--- config.mk ---
export PLATFORM = ihp-sg13g2
export DESIGN_NAME = fetch_stage
export DESIGN_NICKNAME = d
export VERILOG_FILES = /design/src/rtl/fetch_stage.sv
export SDC_FILE = /design/constraint.sdc
export NUM_CORES = 1
export LEC_CHECK = 0
export BUFFER_PORTS_ARGS = -buffer_cell sg13g2_buf_2
export CAP_MARGIN = 20
export CORE_ASPECT_RATIO = 1.2
export CORE_MARGIN = 20
export CORE_UTILIZATION = 56
export CTS_CLUSTER_DIAMETER = 100
export DETAILED_ROUTE_END_ITERATION = 10
export GPL_TIMING_DRIVEN = 0
export PLACE_DENSITY = 0.89
export SLEW_MARGIN = 20
export SYNTH_ARGS = -nofsm -noshare
export SYNTH_HDL_FRONTEND = slang
export SYNTH_SLANG_ARGS = --single-unit
--- constraint.sdc ---
create_clock -name clk -period 1.71 [get_ports clk]
set_input_delay 0.171 -clock clk [delete_from_list [all_inputs] [get_ports clk]]
set_output_delay 0.171 -clock clk [all_outputs]
set_load 0.005 [all_outputs]
--- src/rtl/fetch_stage.sv ---
// Instruction-fetch front end: owns the fetch PC, issues requests to a variable-latency
// in-order instruction memory, and queues PC-tagged instructions for decode.
module fetch_stage #(
    parameter int unsigned          DATA_WIDTH = 32,
    parameter logic [DATA_WIDTH-1:0] RESET_PC  = '0,
    parameter int unsigned          DEPTH      = 2
) (
    input  logic                  clk,
    input  logic                  rst,
    output logic                  imem_req_o,
    output logic [DATA_WIDTH-1:0] imem_addr_o,
    input  logic                  imem_gnt_i,
    input  logic                  imem_rvalid_i,
    input  logic [DATA_WIDTH-1:0] imem_rdata_i,
    input  logic                  redirect_i,
    input  logic [DATA_WIDTH-1:0] redirect_pc_i,
    output logic                  if_valid_o,
    input  logic                  if_ready_i,
    output logic [DATA_WIDTH-1:0] if_instr_o,
    output logic [DATA_WIDTH-1:0] if_pc_o,
    output logic [DATA_WIDTH-1:0] if_pc_plus4_o
);

    localparam int unsigned PTR_W = (DEPTH > 1) ? $clog2(DEPTH) : 1;
    localparam int unsigned CNT_W = $clog2(DEPTH) + 1;
    localparam logic [CNT_W-1:0] DEPTH_C = CNT_W'(DEPTH);

    typedef enum logic [1:0] {
        E_EMPTY   = 2'd0,
        E_PENDING = 2'd1,
        E_VALID   = 2'd2
    } entry_e;

    entry_e                r_state [DEPTH];
    logic [DATA_WIDTH-1:0] r_pc    [DEPTH];
    logic [DATA_WIDTH-1:0] r_instr [DEPTH];
    logic [PTR_W-1:0]      r_alloc;
    logic [PTR_W-1:0]      r_fill;
    logic [PTR_W-1:0]      r_head;
    logic [DATA_WIDTH-1:0] r_fetch_pc;
    logic [CNT_W-1:0]      r_outstanding;
    logic [CNT_W-1:0]      r_drop_cnt;

    logic [CNT_W-1:0]      w_used;
    logic                  w_req;
    logic                  w_fire;
    logic                  w_rvalid;
    logic                  w_keep;
    logic                  w_valid;
    logic                  w_pop;

    // Occupancy counts both PENDING and VALID slots.
    always_comb begin
        w_used = '0;
        for (int i = 0; i < DEPTH; i++) begin
            if (r_state[i] != E_EMPTY) begin
                w_used = w_used + CNT_W'(1);
            end
        end
    end

    // Request is gated by reset so it reads 0 while rst is held low.
    assign w_req    = rst && (w_used < DEPTH_C) && (r_outstanding < DEPTH_C) && !redirect_i;
    assign w_fire   = w_req && imem_gnt_i;
    assign w_rvalid = imem_rvalid_i && (r_outstanding != '0);
    assign w_keep   = w_rvalid && (r_drop_cnt == '0);
    assign w_valid  = (r_state[r_head] == E_VALID) && !redirect_i;
    assign w_pop    = w_valid && if_ready_i;

    // Entry states, pointers, PC and counters; redirect overrides all queue activity.
    always_ff @(posedge clk or negedge rst) begin
        if (!rst) begin
            for (int i = 0; i < DEPTH; i++) begin
                r_state[i] <= E_EMPTY;
            end
            r_alloc       <= '0;
            r_fill        <= '0;
            r_head        <= '0;
            r_fetch_pc    <= RESET_PC;
            r_outstanding <= '0;
            r_drop_cnt    <= '0;
        end else begin
            r_outstanding <= r_outstanding + CNT_W'(w_fire) - CNT_W'(w_rvalid);
            if (redirect_i) begin
                for (int i = 0; i < DEPTH; i++) begin
                    r_state[i] <= E_EMPTY;
                end
                r_alloc    <= '0;
                r_fill     <= '0;
                r_head     <= '0;
                r_fetch_pc <= redirect_pc_i & ~DATA_WIDTH'(3);
                r_drop_cnt <= r_outstanding + CNT_W'(w_fire) - CNT_W'(w_rvalid);
            end else begin
                if (w_fire) begin
                    r_state[r_alloc] <= E_PENDING;
                    r_alloc          <= r_alloc + PTR_W'(1);
                    r_fetch_pc       <= r_fetch_pc + DATA_WIDTH'(4);
                end
                if (w_rvalid) begin
                    if (r_drop_cnt != '0) begin
                        r_drop_cnt <= r_drop_cnt - CNT_W'(1);
                    end else begin
                        r_state[r_fill] <= E_VALID;
                        r_fill          <= r_fill + PTR_W'(1);
                    end
                end
                if (w_pop) begin
                    r_state[r_head] <= E_EMPTY;
                    r_head          <= r_head + PTR_W'(1);
                end
            end
        end
    end

    // Payload storage needs no reset; entry state qualifies it.
    always_ff @(posedge clk) begin
        if (!redirect_i && w_fire) begin
            r_pc[r_alloc] <= r_fetch_pc;
        end
        if (!redirect_i && w_keep) begin
            r_instr[r_fill] <= imem_rdata_i;
        end
    end

    assign imem_req_o    = w_req;
    assign imem_addr_o   = r_fetch_pc;
    assign if_valid_o    = w_valid;
    assign if_instr_o    = r_instr[r_head];
    assign if_pc_o       = r_pc[r_head];
    assign if_pc_plus4_o = r_pc[r_head] + DATA_WIDTH'(4);

endmodule

=== Word-level counts from Yosys, hierarchy flattened ===
Memories as Yosys holds them, arrays and structs flattened.
Cells that the tools add are included.

* Add/subtract/negate cells: 9
* Reduce and logical (&&, ||, !) cells: 25
* Mux-type cells: 34
* Bitwise gates (word level): 11
* Magnitude comparators: 8
* Eq/ne operators: 2

{| class="wikitable"
|+ Operators by type and width
! operator !! count
|-
| adder 32 x 3 -> 32 bit (second input constant) || 2
|-
| two-way mux 32 bit || 2
|-
| two-way mux 4 bit || 7
|-
| two-way mux 2 bit || 10
|-
| nonzero test 2 bit || 8
|-
| logical AND 1 bit || 13
|-
| two-way mux 1 bit || 12
|-
| demux 2 bit (select 1 bit) || 3
|-
| >= comparator 2 bit (second input constant) || 3
|-
| less-than comparator 2 x 1 -> 1 bit (second input constant) || 3
|-
| inverter 1 -> 2 bit || 3
|-
| bitwise AND 2 bit || 2
|-
| bitwise AND 4 bit || 1
|-
| less-than comparator 2 bit (second input constant) || 2
|-
| inverter 2 bit || 2
|-
| inverter 4 bit || 1
|-
| bitwise OR 2 bit || 2
|-
| AND reduction 2 bit || 2
|-
| adder 1 bit (second input constant) || 3
|-
| adder 2 x 1 -> 2 bit || 1
|-
| adder 2 x 1 -> 2 bit (second input constant) || 1
|-
| equality test 2 bit (second input constant) || 1
|-
| logical NOT 2 bit || 1
|-
| != test 2 bit (second input constant) || 1
|-
| other kinds (3) || 3
|}

* RAM bits: 128
* Register bits: 43
* Output and inout bits: 130
* Memories kept: 2
* Word-level logic and storage cells: 99

{| class="wikitable"
|+ Memories
! memory !! words !! width !! read ports !! clocked after Yosys merged registers in !! wr ports !! RTL line !! RTL
|-
| r_instr || 2 || 32 || 1 || 0 || 1 || 36 || <nowiki>logic [DATA_WIDTH-1:0] r_instr [DEPTH];</nowiki>
|-
| r_pc || 2 || 32 || 1 || 0 || 1 || 35 || <nowiki>logic [DATA_WIDTH-1:0] r_pc [DEPTH];</nowiki>
|}

=== Depth between registers and ports, before layout ===
Gate-level depths: netlist of run 1.

* Depth in word-level cells: 18
* Depth in mapped cells: 10
* Gate-level depth less buffers: 6

=== Least setup slack after synthesis of run 1 ===
Ideal clock, no wire load.

* Kind: register to output
* Start point: register r_head
* End point: output port if_pc_plus4_o[31]
* Path buffers: 4
* Slack: 0.372 ns
* Cell stages (with the launch flop): 10
* Arrival time: 1.167 ns
* Cell sequence: dfrbpq_1 buf_8 buf_16 mux2_2 buf_8 and2_1 nand4_1 buf_4 nor4_2 xor2_1

* Cells in the longest elaborated chain, start to end: 2

{| class="wikitable"
|+ RTL lines
! item !! RTL line !! RTL
|-
| start: declaration || 39 || <nowiki>logic [PTR_W-1:0] r_head;</nowiki>
|-
| start signal: assignment || 109 || <nowiki>r_head <= r_head + PTR_W'(1);</nowiki>
|-
| memory read (2 x 32 bit) || n/a ||
|-
| named net if_pc_o[7] || 20 || <nowiki>output logic [DATA_WIDTH-1:0] if_pc_o,</nowiki>
|-
| adder 32 x 3 -> 32 bit || 130 || <nowiki>assign if_pc_plus4_o = r_pc[r_head] + DATA_WIDTH'(4);</nowiki>
|-
| end: declaration || 21 || <nowiki>output logic [DATA_WIDTH-1:0] if_pc_plus4_o</nowiki>
|}

The timed path passes the listed nets, and every way through them passes these cells.

=== Worst setup path in the final report of run 1 ===
* Start point: register r_head
* End point: output port if_pc_plus4_o[11]

* Cells in the longest elaborated chain, start to end: 2

{| class="wikitable"
|+ RTL lines
! item !! RTL line
|-
| memory read (2 x 32 bit) || n/a
|-
| adder 32 x 3 -> 32 bit || 130
|}

Every way passes these cells.

==> results of run 1 <==
-- cell type report --
cell class                      instances  area [um2]
Timing Repair Buffer                  355        4569
Inverter                               23       134.3
Fill cell                             808        4531
Clock inverter                          5       27.22
Tie cell                              130       943.5
Multi-Input combinational cell        536        6884
Buffer                                 71        1105
Sequential cell                       165        8085
Clock buffer                           49        1504
-- power breakdown --
part	total, W	internal [W]	switching (W)
Combinational	0.00383	0.00220	0.00163
Clock	0.00413	0.00278	0.00135
Sequential	0.00744	0.00686	0.000579
-- metal layers --
layer,vias up,share of wire,global-route usage
Metal5,-,0.00020,0
Metal4,6,0.098,0.02075
Metal3,516,0.37,0.1771
Metal2,4038,0.53,0.3574
Metal1,3863,-,-
-- through the flow --
step / total power, W / util
after global routing: 0.01595 / 0.8369
after floorplan: 0.009067 / -
after CTS: 0.01493 / 0.8047
after global placement: 0.01036 / 0.6667
after detailed placement: 0.01054 / 0.6793
final: 0.01541 / 0.8369
-- critical path: cells and delay by family (launching register included) --
kind / cells / cell delay [ns]
xor+xnor: 1 / 0.14
simple gates: 2 / 0.29
buf+inv: 11 / 0.79
flops: 1 / 0.20
compound gates: 1 / 0.11
-- cell families (layout without fill, tap and decap cells) --
| family | after synthesis | after routing |
|---|---|---|
| and+or+nand+nor | 237 | 237 |
| muxes | 166 | 166 |
| DFF | 165 | 165 |
| buffers and inverters | 99 | 503 |
| AOI/OAI and AO/OA | 91 | 91 |
| xor gates and xnor gates | 42 | 42 |
| other | 2 | 130 |
-- final timing paths --
kind / startpoint / to / depth (start not counted)
worst max register to register: r_outstanding[0]$_DFF_PN0_ / r_instr[0][18]$_DFFE_PP_ / 9
worst min-delay path: imem_rdata_i[14] / r_instr[1][14]$_DFFE_PP_ / 2
max in group asynchronous: rst / imem_addr_o[24]$_DFFE_PN0P_ / 3
worst min register to register: r_pc[1][31]$_DFFE_PP_ / r_pc[1][31]$_DFFE_PP_ / 2
worst max-delay path: r_head$_DFFE_PN0P_ / if_pc_plus4_o[11] / 15
min in group asynchronous: rst / imem_addr_o[9]$_DFFE_PN0P_ / 1
-- Yosys cell counts (all sizes together) --
cell	instances
or3	6
nor2b	14
nand2	76
and4	6
and3	8
a221oi	3
tiehi	1
tielo	1
or2	3
mux2	166
a21o	4
nor4	11
inv	23
nand2b	12
buf	76
nand3b	6
xor2	20
a22oi	14
nand4	17
nor3	18
a21oi	16
o21ai	54
xnor2	22
nor2	18
dfrbpq	165
and2	8
nand3	34
-- what timing repair did --
| item | in CTS | in global routing |
|---|---|---|
| pin swaps | 22 | 29 |
| hold endpoints to repair | 75 | 3 |
| resized for setup | 114 | 76 |
| hold buffers | 48 | 3 |
| setup buffers | 43 | 29 |
| setup endpoints to repair | 162 | 171 |
-- sequential cells by signal (all words and copies together) (netlist names) --
name,cells
r_pc,60
r_head,1
r_alloc,1
r_drop_cnt,2
r_instr,64
imem_addr_o,30
r_fill,1
r_outstanding,2
r_state,4
-- cells in the final DEF (no fill, tap or decap), types with 4 or more instances in the layout --
master                netlist  routed
sg13g2_buf_8               10      61
sg13g2_nand3b_1             6       6
sg13g2_nand2_2              2      12
sg13g2_and2_1               8       6
sg13g2_buf_1               29      75
sg13g2_dlygate4sd3_1        0      51
sg13g2_inv_1               23      25
sg13g2_mux2_1             164     158
sg13g2_a21oi_2              0       4
sg13g2_nor2b_2              0       4
sg13g2_nand2_1             74      64
sg13g2_buf_4                7       8
sg13g2_nor4_1               5       5
sg13g2_or3_1                6       6
sg13g2_mux2_2               2       8
sg13g2_dfrbpq_1           165     164
sg13g2_tiehi                1     124
sg13g2_tielo                1       6
sg13g2_and4_1               6       6
sg13g2_nand3_1             34      34
sg13g2_a21oi_1             16      12
sg13g2_buf_2               29     233
sg13g2_a22oi_1             14      14
sg13g2_nor2b_1             14      10
sg13g2_nor3_1              10      10
sg13g2_xor2_1              20      20
sg13g2_nor2_1              17      15
sg13g2_buf_16               1      47
sg13g2_nor3_2               8       8
sg13g2_xnor2_1             22      22
sg13g2_nand4_1             17      17
sg13g2_o21ai_1             54      54
sg13g2_and3_1               8       8
sg13g2_nor4_2               6       6
sg13g2_nand2b_1            11      10
==> results.json, run 1 <==
{
  "status": "finished with violations",
  "violations": "max-fanout violations, negative setup slack",
  "hpwl_um": 29630,
  "floorplan.initialDensity": 0.5709,
  "cp_data_arrival_time_ns": 1.91,
  "yosysUniqueCellTypes": 37,
  "synthSimpleGateAreaFrac": 0.1435,
  "synth.top_cell.area_share": 0.5096,
  "timing.final.crit_share": 1.217,
  "clkLatencyLatePin_ns": 0.38,
  "ctsRootBufferMaster": "sg13g2_buf_8",
  "power_per_cell_area_mw_per_mm2": 662.7,
  "regToRegSetupSlack_ns": 0.06,
  "synth-warning-count": 1,
  "drt_first_iter_violations": 653,
  "timing.critical_path.slowest_cell_delay_ns": 0.20,
  "cts-root-to-sink-buffers": 3,
  "path_clk_slew_ns": 0.03,
  "fp-row-count": 48,
  "crit_path_cell_trace": "buf_16 > buf_16 > buf_16 > buf_16 > buf_16 > buf_16 > buf_16 > buf_16 > buf_16 > buf_16 > nand3_1 > o21ai_1 > nand4_1 > xnor2_1 > buf_2",
  "worst_slew_pin_slew_ns": 0.4820,
  "main_combinational_cell_family_by_area_after_synthesis": "multiplexers",
  "fp.dieArea_mm2": 0.04344,
  "timing.final.crit_period_ns": 2.081,
  "dieWidth_um": 193.6,
  "timing.fmax_mhz": 480.4,
  "synthesis.area_per_instance_um2": 19.78,
  "grt.total_usage": 0.1339,
  "synth-compound-area-share": 0.05556,
  "routabilityCongestion": 0.5625,
  "placedInstanceArea_mm2": 0.01887,
  "share_of_final_layout_standard_cells_stronger_than_drive_strength_1": 0.3021,
  "drc": 0,
  "ys_ff_latch": 165,
  "final_max_slew_viol_count": 0,
  "drt_wl_total_um": 45350,
  "drt_pass1_iterations": 5,
  "hold_path.class": "in -> reg",
  "max-cap-violations": 0,
  "finalWorstSetupSlack_ns": -0.3714,
  "ys_seq_area_frac": 0.5096,
  "antenna_violating_nets_post_route": 0,
  "multiplexer_share_of_the_synthesized_area": 0.1901,
  "global_route.overflow_total": 0,
  "post_drt_via_cell_ratio": 6.314,
  "dr_total_vias": 8423,
  "clock_tree.htree_level_count": 5,
  "metal4_length_um": 4465,
  "timing.final.setup_violations": 78,
  "syn2layout_area_growth_pct": 46.59,
  "fin_skew_ns": 0.008879,
  "worst_ir_drop_vdd_v": 0.004096,
  "final_cell_count_no_fill": 1334,
  "hold_slack_ns": 0.02410,
  "unrepaired_setup_endpoints_after_global_routing": "yes",
  "net_count_of_the_finished_layout": 1401,
  "worst_path_most_repeated_cell": "sg13g2_buf_16",
  "grt_pass1_vias": 8144,
  "yosys.area_share.xor_xnor": 0.03844,
  "detail_route.wl_per_cell_um": 34.00,
  "grt_pass1_wl_um": 64480,
  "placed_cells": 1169,
  "wl_metal2_um": 23940,
  "cts_buffers": 49,
  "detailroute.wirelength.metal3_um": 16940,
  "diodes_inserted": 0,
  "drv_fanout": 1,
  "cp-end-kind": "output pin",
  "main_area_contributors_after_synthesis": "sg13g2_dfrbpq_1 (51%), sg13g2_mux2_1 (19%), sg13g2_nand2_1 (3.4%), sg13g2_o21ai_1 (3.1%), sg13g2_xnor2_1 (2.0%)",
  "hold_viol_final": 0,
  "worst-path-max-fanout": 8,
  "cp_class": "reg -> out",
  "cp_slowest_cell": "sg13g2_dfrbpq_2",
  "leakage_nw": 556.0,
  "boundaryPins": 200,
  "tritoncts": "done",
  "finalSetupTns_ns": -16.83,
  "well_tap_count": 0,
  "core_area_mm2": 0.02778,
  "height_of_the_die_um": 224.4,
  "final_area_mm2": 0.02325,
  "library_cell_occupying_the_most_area_in_the_post_synthesis_netlist": "sg13g2_dfrbpq_1",
  "grt_start_max_net_pins": 17,
  "max-slew-margin-rel": 0.8078,
  "summed_instance_area_of_the_synthesized_netlist_mm2": 0.01586,
  "pre_cts_slack_ns": -1.492,
  "critPathLaunchType": "register",
  "synthesis.instances": 802,
  "clkSinkCount": 165,
  "number_of_antenna_violations_at_the_first_check_in_global_routing": 0,
  "worstPathRequired_ns": 1.54,
  "port-buffer-count": 191
}
No activity file was read; power rests on OpenSTA's default activity.
==> inputs of run 2 (changes only) <==
--- a/config.mk
+++ b/config.mk
@@ -13,6 +13,7 @@
 export CTS_CLUSTER_DIAMETER = 100
 export DETAILED_ROUTE_END_ITERATION = 10
 export GPL_TIMING_DRIVEN = 0
+export HOLD_SLACK_MARGIN = 0.08
 export PLACE_DENSITY = 0.89
 export SLEW_MARGIN = 20
 export SYNTH_ARGS = -nofsm -noshare
==> results.json, run 2 (synthesis results as in run 1) <==
{
  "status": "finished with violations",
  "violations": "max-fanout violations, negative setup slack",
  "layout_commonest_cell": "sg13g2_buf_2",
  "critPathLaunchType": "register",
  "hpwl_um": 29630,
  "fp.dieArea_mm2": 0.04344,
  "ctsRootBufferMaster": "sg13g2_buf_8",
  "critical-path-top-delay-family": "buffers and inverters",
  "grt_pass1_wl_um": 65320,
  "hold_viol_final": 0,
  "fin_skew_ns": 0.009272,
  "cp_slowest_cell": "sg13g2_dfrbpq_2",
  "floorplan.initialDensity": 0.5709,
  "worst-path-buf-inv": 9,
  "detail_route.wl_per_cell_um": 34.26,
  "cp_data_arrival_time_ns": 1.89,
  "grt_start_max_net_pins": 17,
  "drt_wl_total_um": 46050,
  "routabilityCongestion": 0.5625,
  "detailroute.wirelength.metal3_um": 17160,
  "cp_class": "reg -> out",
  "cp-end-kind": "output pin",
  "diodes_inserted": 0,
  "share_of_final_layout_standard_cells_stronger_than_drive_strength_1": 0.3013,
  "finalSetupTns_ns": -16.68,
  "final_max_slew_viol_count": 0,
  "path_clk_slew_ns": 0.03,
  "max-slew-margin-rel": 0.8247,
  "cts_buffers": 49,
  "number_of_antenna_violations_at_the_first_check_in_global_routing": 0,
  "cts-root-to-sink-buffers": 3,
  "critical_path_cell_count": 14,
  "tritoncts": "done",
  "worst_ir_drop_vdd_v": 0.004791,
  "worst_r2r_endpoint": "r_instr[0][21]$_DFFE_PP_",
  "clock_tree.htree_level_count": 5,
  "height_of_the_die_um": 224.4,
  "r2r-start": "r_outstanding[0]$_DFF_PN0_",
  "min-delay-start": "redirect_pc_i[30]",
  "syn2layout_area_growth_pct": 47.33,
  "setup.worst_path.start": "r_head$_DFFE_PN0P_",
  "drc": 0,
  "clkSinkCount": 165,
  "fillerInstances": 798,
  "leakage_nw": 553.5,
  "regToRegSetupSlack_ns": -0.02,
  "timing.final.crit_period_ns": 2.061,
  "clkLatencyLatePin_ns": 0.37,
  "dr_total_vias": 8495,
  "worstPathRequired_ns": 1.54,
  "net_count_of_the_finished_layout": 1411,
  "well_tap_count": 0,
  "core_area_mm2": 0.02778,
  "drv_fanout": 1,
  "boundaryPins": 200,
  "largest_register_ffs": 64,
  "worst_slew_pin_slew_ns": 0.4395,
  "power_per_cell_area_mw_per_mm2": 659.9,
  "finalWorstSetupSlack_ns": -0.3508,
  "antenna_violating_nets_post_route": 0,
  "timing.fmax_mhz": 485.2,
  "crit_path_cell_trace": "buf_16 > buf_16 > buf_16 > buf_16 > nand4_1 > o21ai_1 > nand4_1 > buf_2 > buf_8 > buf_16 > buf_1 > nor2b_2 > xor2_1 > buf_2",
  "timing.critical_path.slowest_cell_delay_ns": 0.21,
  "grt.total_usage": 0.1357,
  "dieWidth_um": 193.6,
  "worst_path_most_repeated_cell": "sg13g2_buf_16",
  "hold_slack_ns": 0.1062,
  "max-cap-violations": 0,
  "port-buffer-count": 191,
  "wl_metal2_um": 24500,
  "hold_path.class": "in -> reg",
  "metal4_length_um": 4369,
  "drt_first_iter_violations": 721,
  "fp-row-count": 48,
  "worst-path-max-fanout": 8,
  "timing.final.crit_share": 1.205,
  "grt_pass1_vias": 8294,
  "worstSetupEndpoint": "if_pc_plus4_o[13]",
  "layout_common_cells": "sg13g2_buf_2 (232), sg13g2_dfrbpq_1 (163), sg13g2_mux2_1 (158), sg13g2_tiehi (124), sg13g2_buf_1 (74)",
  "ff2ff_path_depth": 10,
  "global_route.overflow_total": 0,
  "timing.final.setup_violations": 84,
  "regMostFlops": "r_instr",
  "drt_pass1_iterations": 4,
  "post_drt_via_cell_ratio": 6.321,
  "unrepaired_setup_endpoints_after_global_routing": "yes"
}
[run 2: cell types whose count changed in the layout (fill, tap and decap cells not counted)]
cell / previous run / this run
sg13g2_dfrbpq_2: 1 / 2
sg13g2_nor2_2: 3 / 4
sg13g2_nor2_1: 15 / 14
sg13g2_buf_8: 61 / 64
sg13g2_buf_16: 47 / 44
sg13g2_buf_1: 75 / 74
sg13g2_dfrbpq_1: 164 / 163
sg13g2_buf_2: 233 / 232
sg13g2_dlygate4sd3_1: 51 / 62
sg13g2_buf_4: 8 / 9
[run 2: worst min path at each step]
stage / end / slack, ns / cells past startpoint
finish: imem_addr_o[30]$_DFFE_PN0P_ / 0.11 / 4
floorplan: r_pc[0][18]$_DFFE_PP_ / 0.26 / 2
global route: imem_addr_o[30]$_DFFE_PN0P_ / 0.09 / 4
global placement: r_pc[0][18]$_DFFE_PP_ / 0.27 / 2
detailed placement: r_pc[0][5]$_DFFE_PP_ / 0.28 / 2
CTS: imem_addr_o[30]$_DFFE_PN0P_ / 0.08 / 4
[run 2: repair_timing]
| item | CTS | global route |
|---|---|---|
| hold endpoints to repair | 93 | 3 |
| setup endpoints to repair | 162 | 171 |
| resized for setup | 114 | 78 |
| setup buffers | 43 | 28 |
| hold buffers | 61 | 1 |
| pin swaps | 22 | 29 |
[run 2: per-stage QoR]
stage                     cell area, um2  setup slack [ns]    util  std cells  total power [W]
after detailed placement           18870            -1.492  0.6793       1169          0.01054
after CTS                          22570           -0.3527  0.8124       1323          0.01495
after global routing               23370           -0.4648  0.8412       1344          0.01596
after global placement             18520          -0.09868  0.6667       1121          0.01036
final                              23370           -0.3508  0.8412       1344          0.01542
after floorplan                    16790            0.3718       -        930         0.009067
[run 2: final cells by class]
type	count	area [um2]	area share
Multi-Input combinational cell	536	6887	0.2947
Tie cell	130	943.5	0.04037
Timing Repair Buffer	365	4712	0.2016
Buffer	71	1074	0.04596
Inverter	23	134.3	0.005745
Clock buffer	49	1504	0.06436
Sequential cell	165	8087	0.3460
Clock inverter	5	27.22	0.001165
[run 2: per-layer routing]
layer | global-route usage | up-vias | share of wire
Metal3 | 0.1783 | 521 | 0.37
Metal2 | 0.3633 | 4081 | 0.53
Metal5 | 0 | - | 0.00065
Metal4 | 0.02135 | 8 | 0.095
Metal1 | - | 3885 | -
[run 2: power by group]
part,internal (W),switching (W),total (W)
sequential,0.00686,0.000580,0.00744
combinational,0.00220,0.00165,0.00385
clock,0.00278,0.00134,0.00412
[run 2: worst min-delay path, cell delays in order]
cell and delay [ns]:
sg13g2_buf_2 0.06, sg13g2_nand2_1 0.05, sg13g2_o21ai_1 0.05, sg13g2_mux2_1 0.11
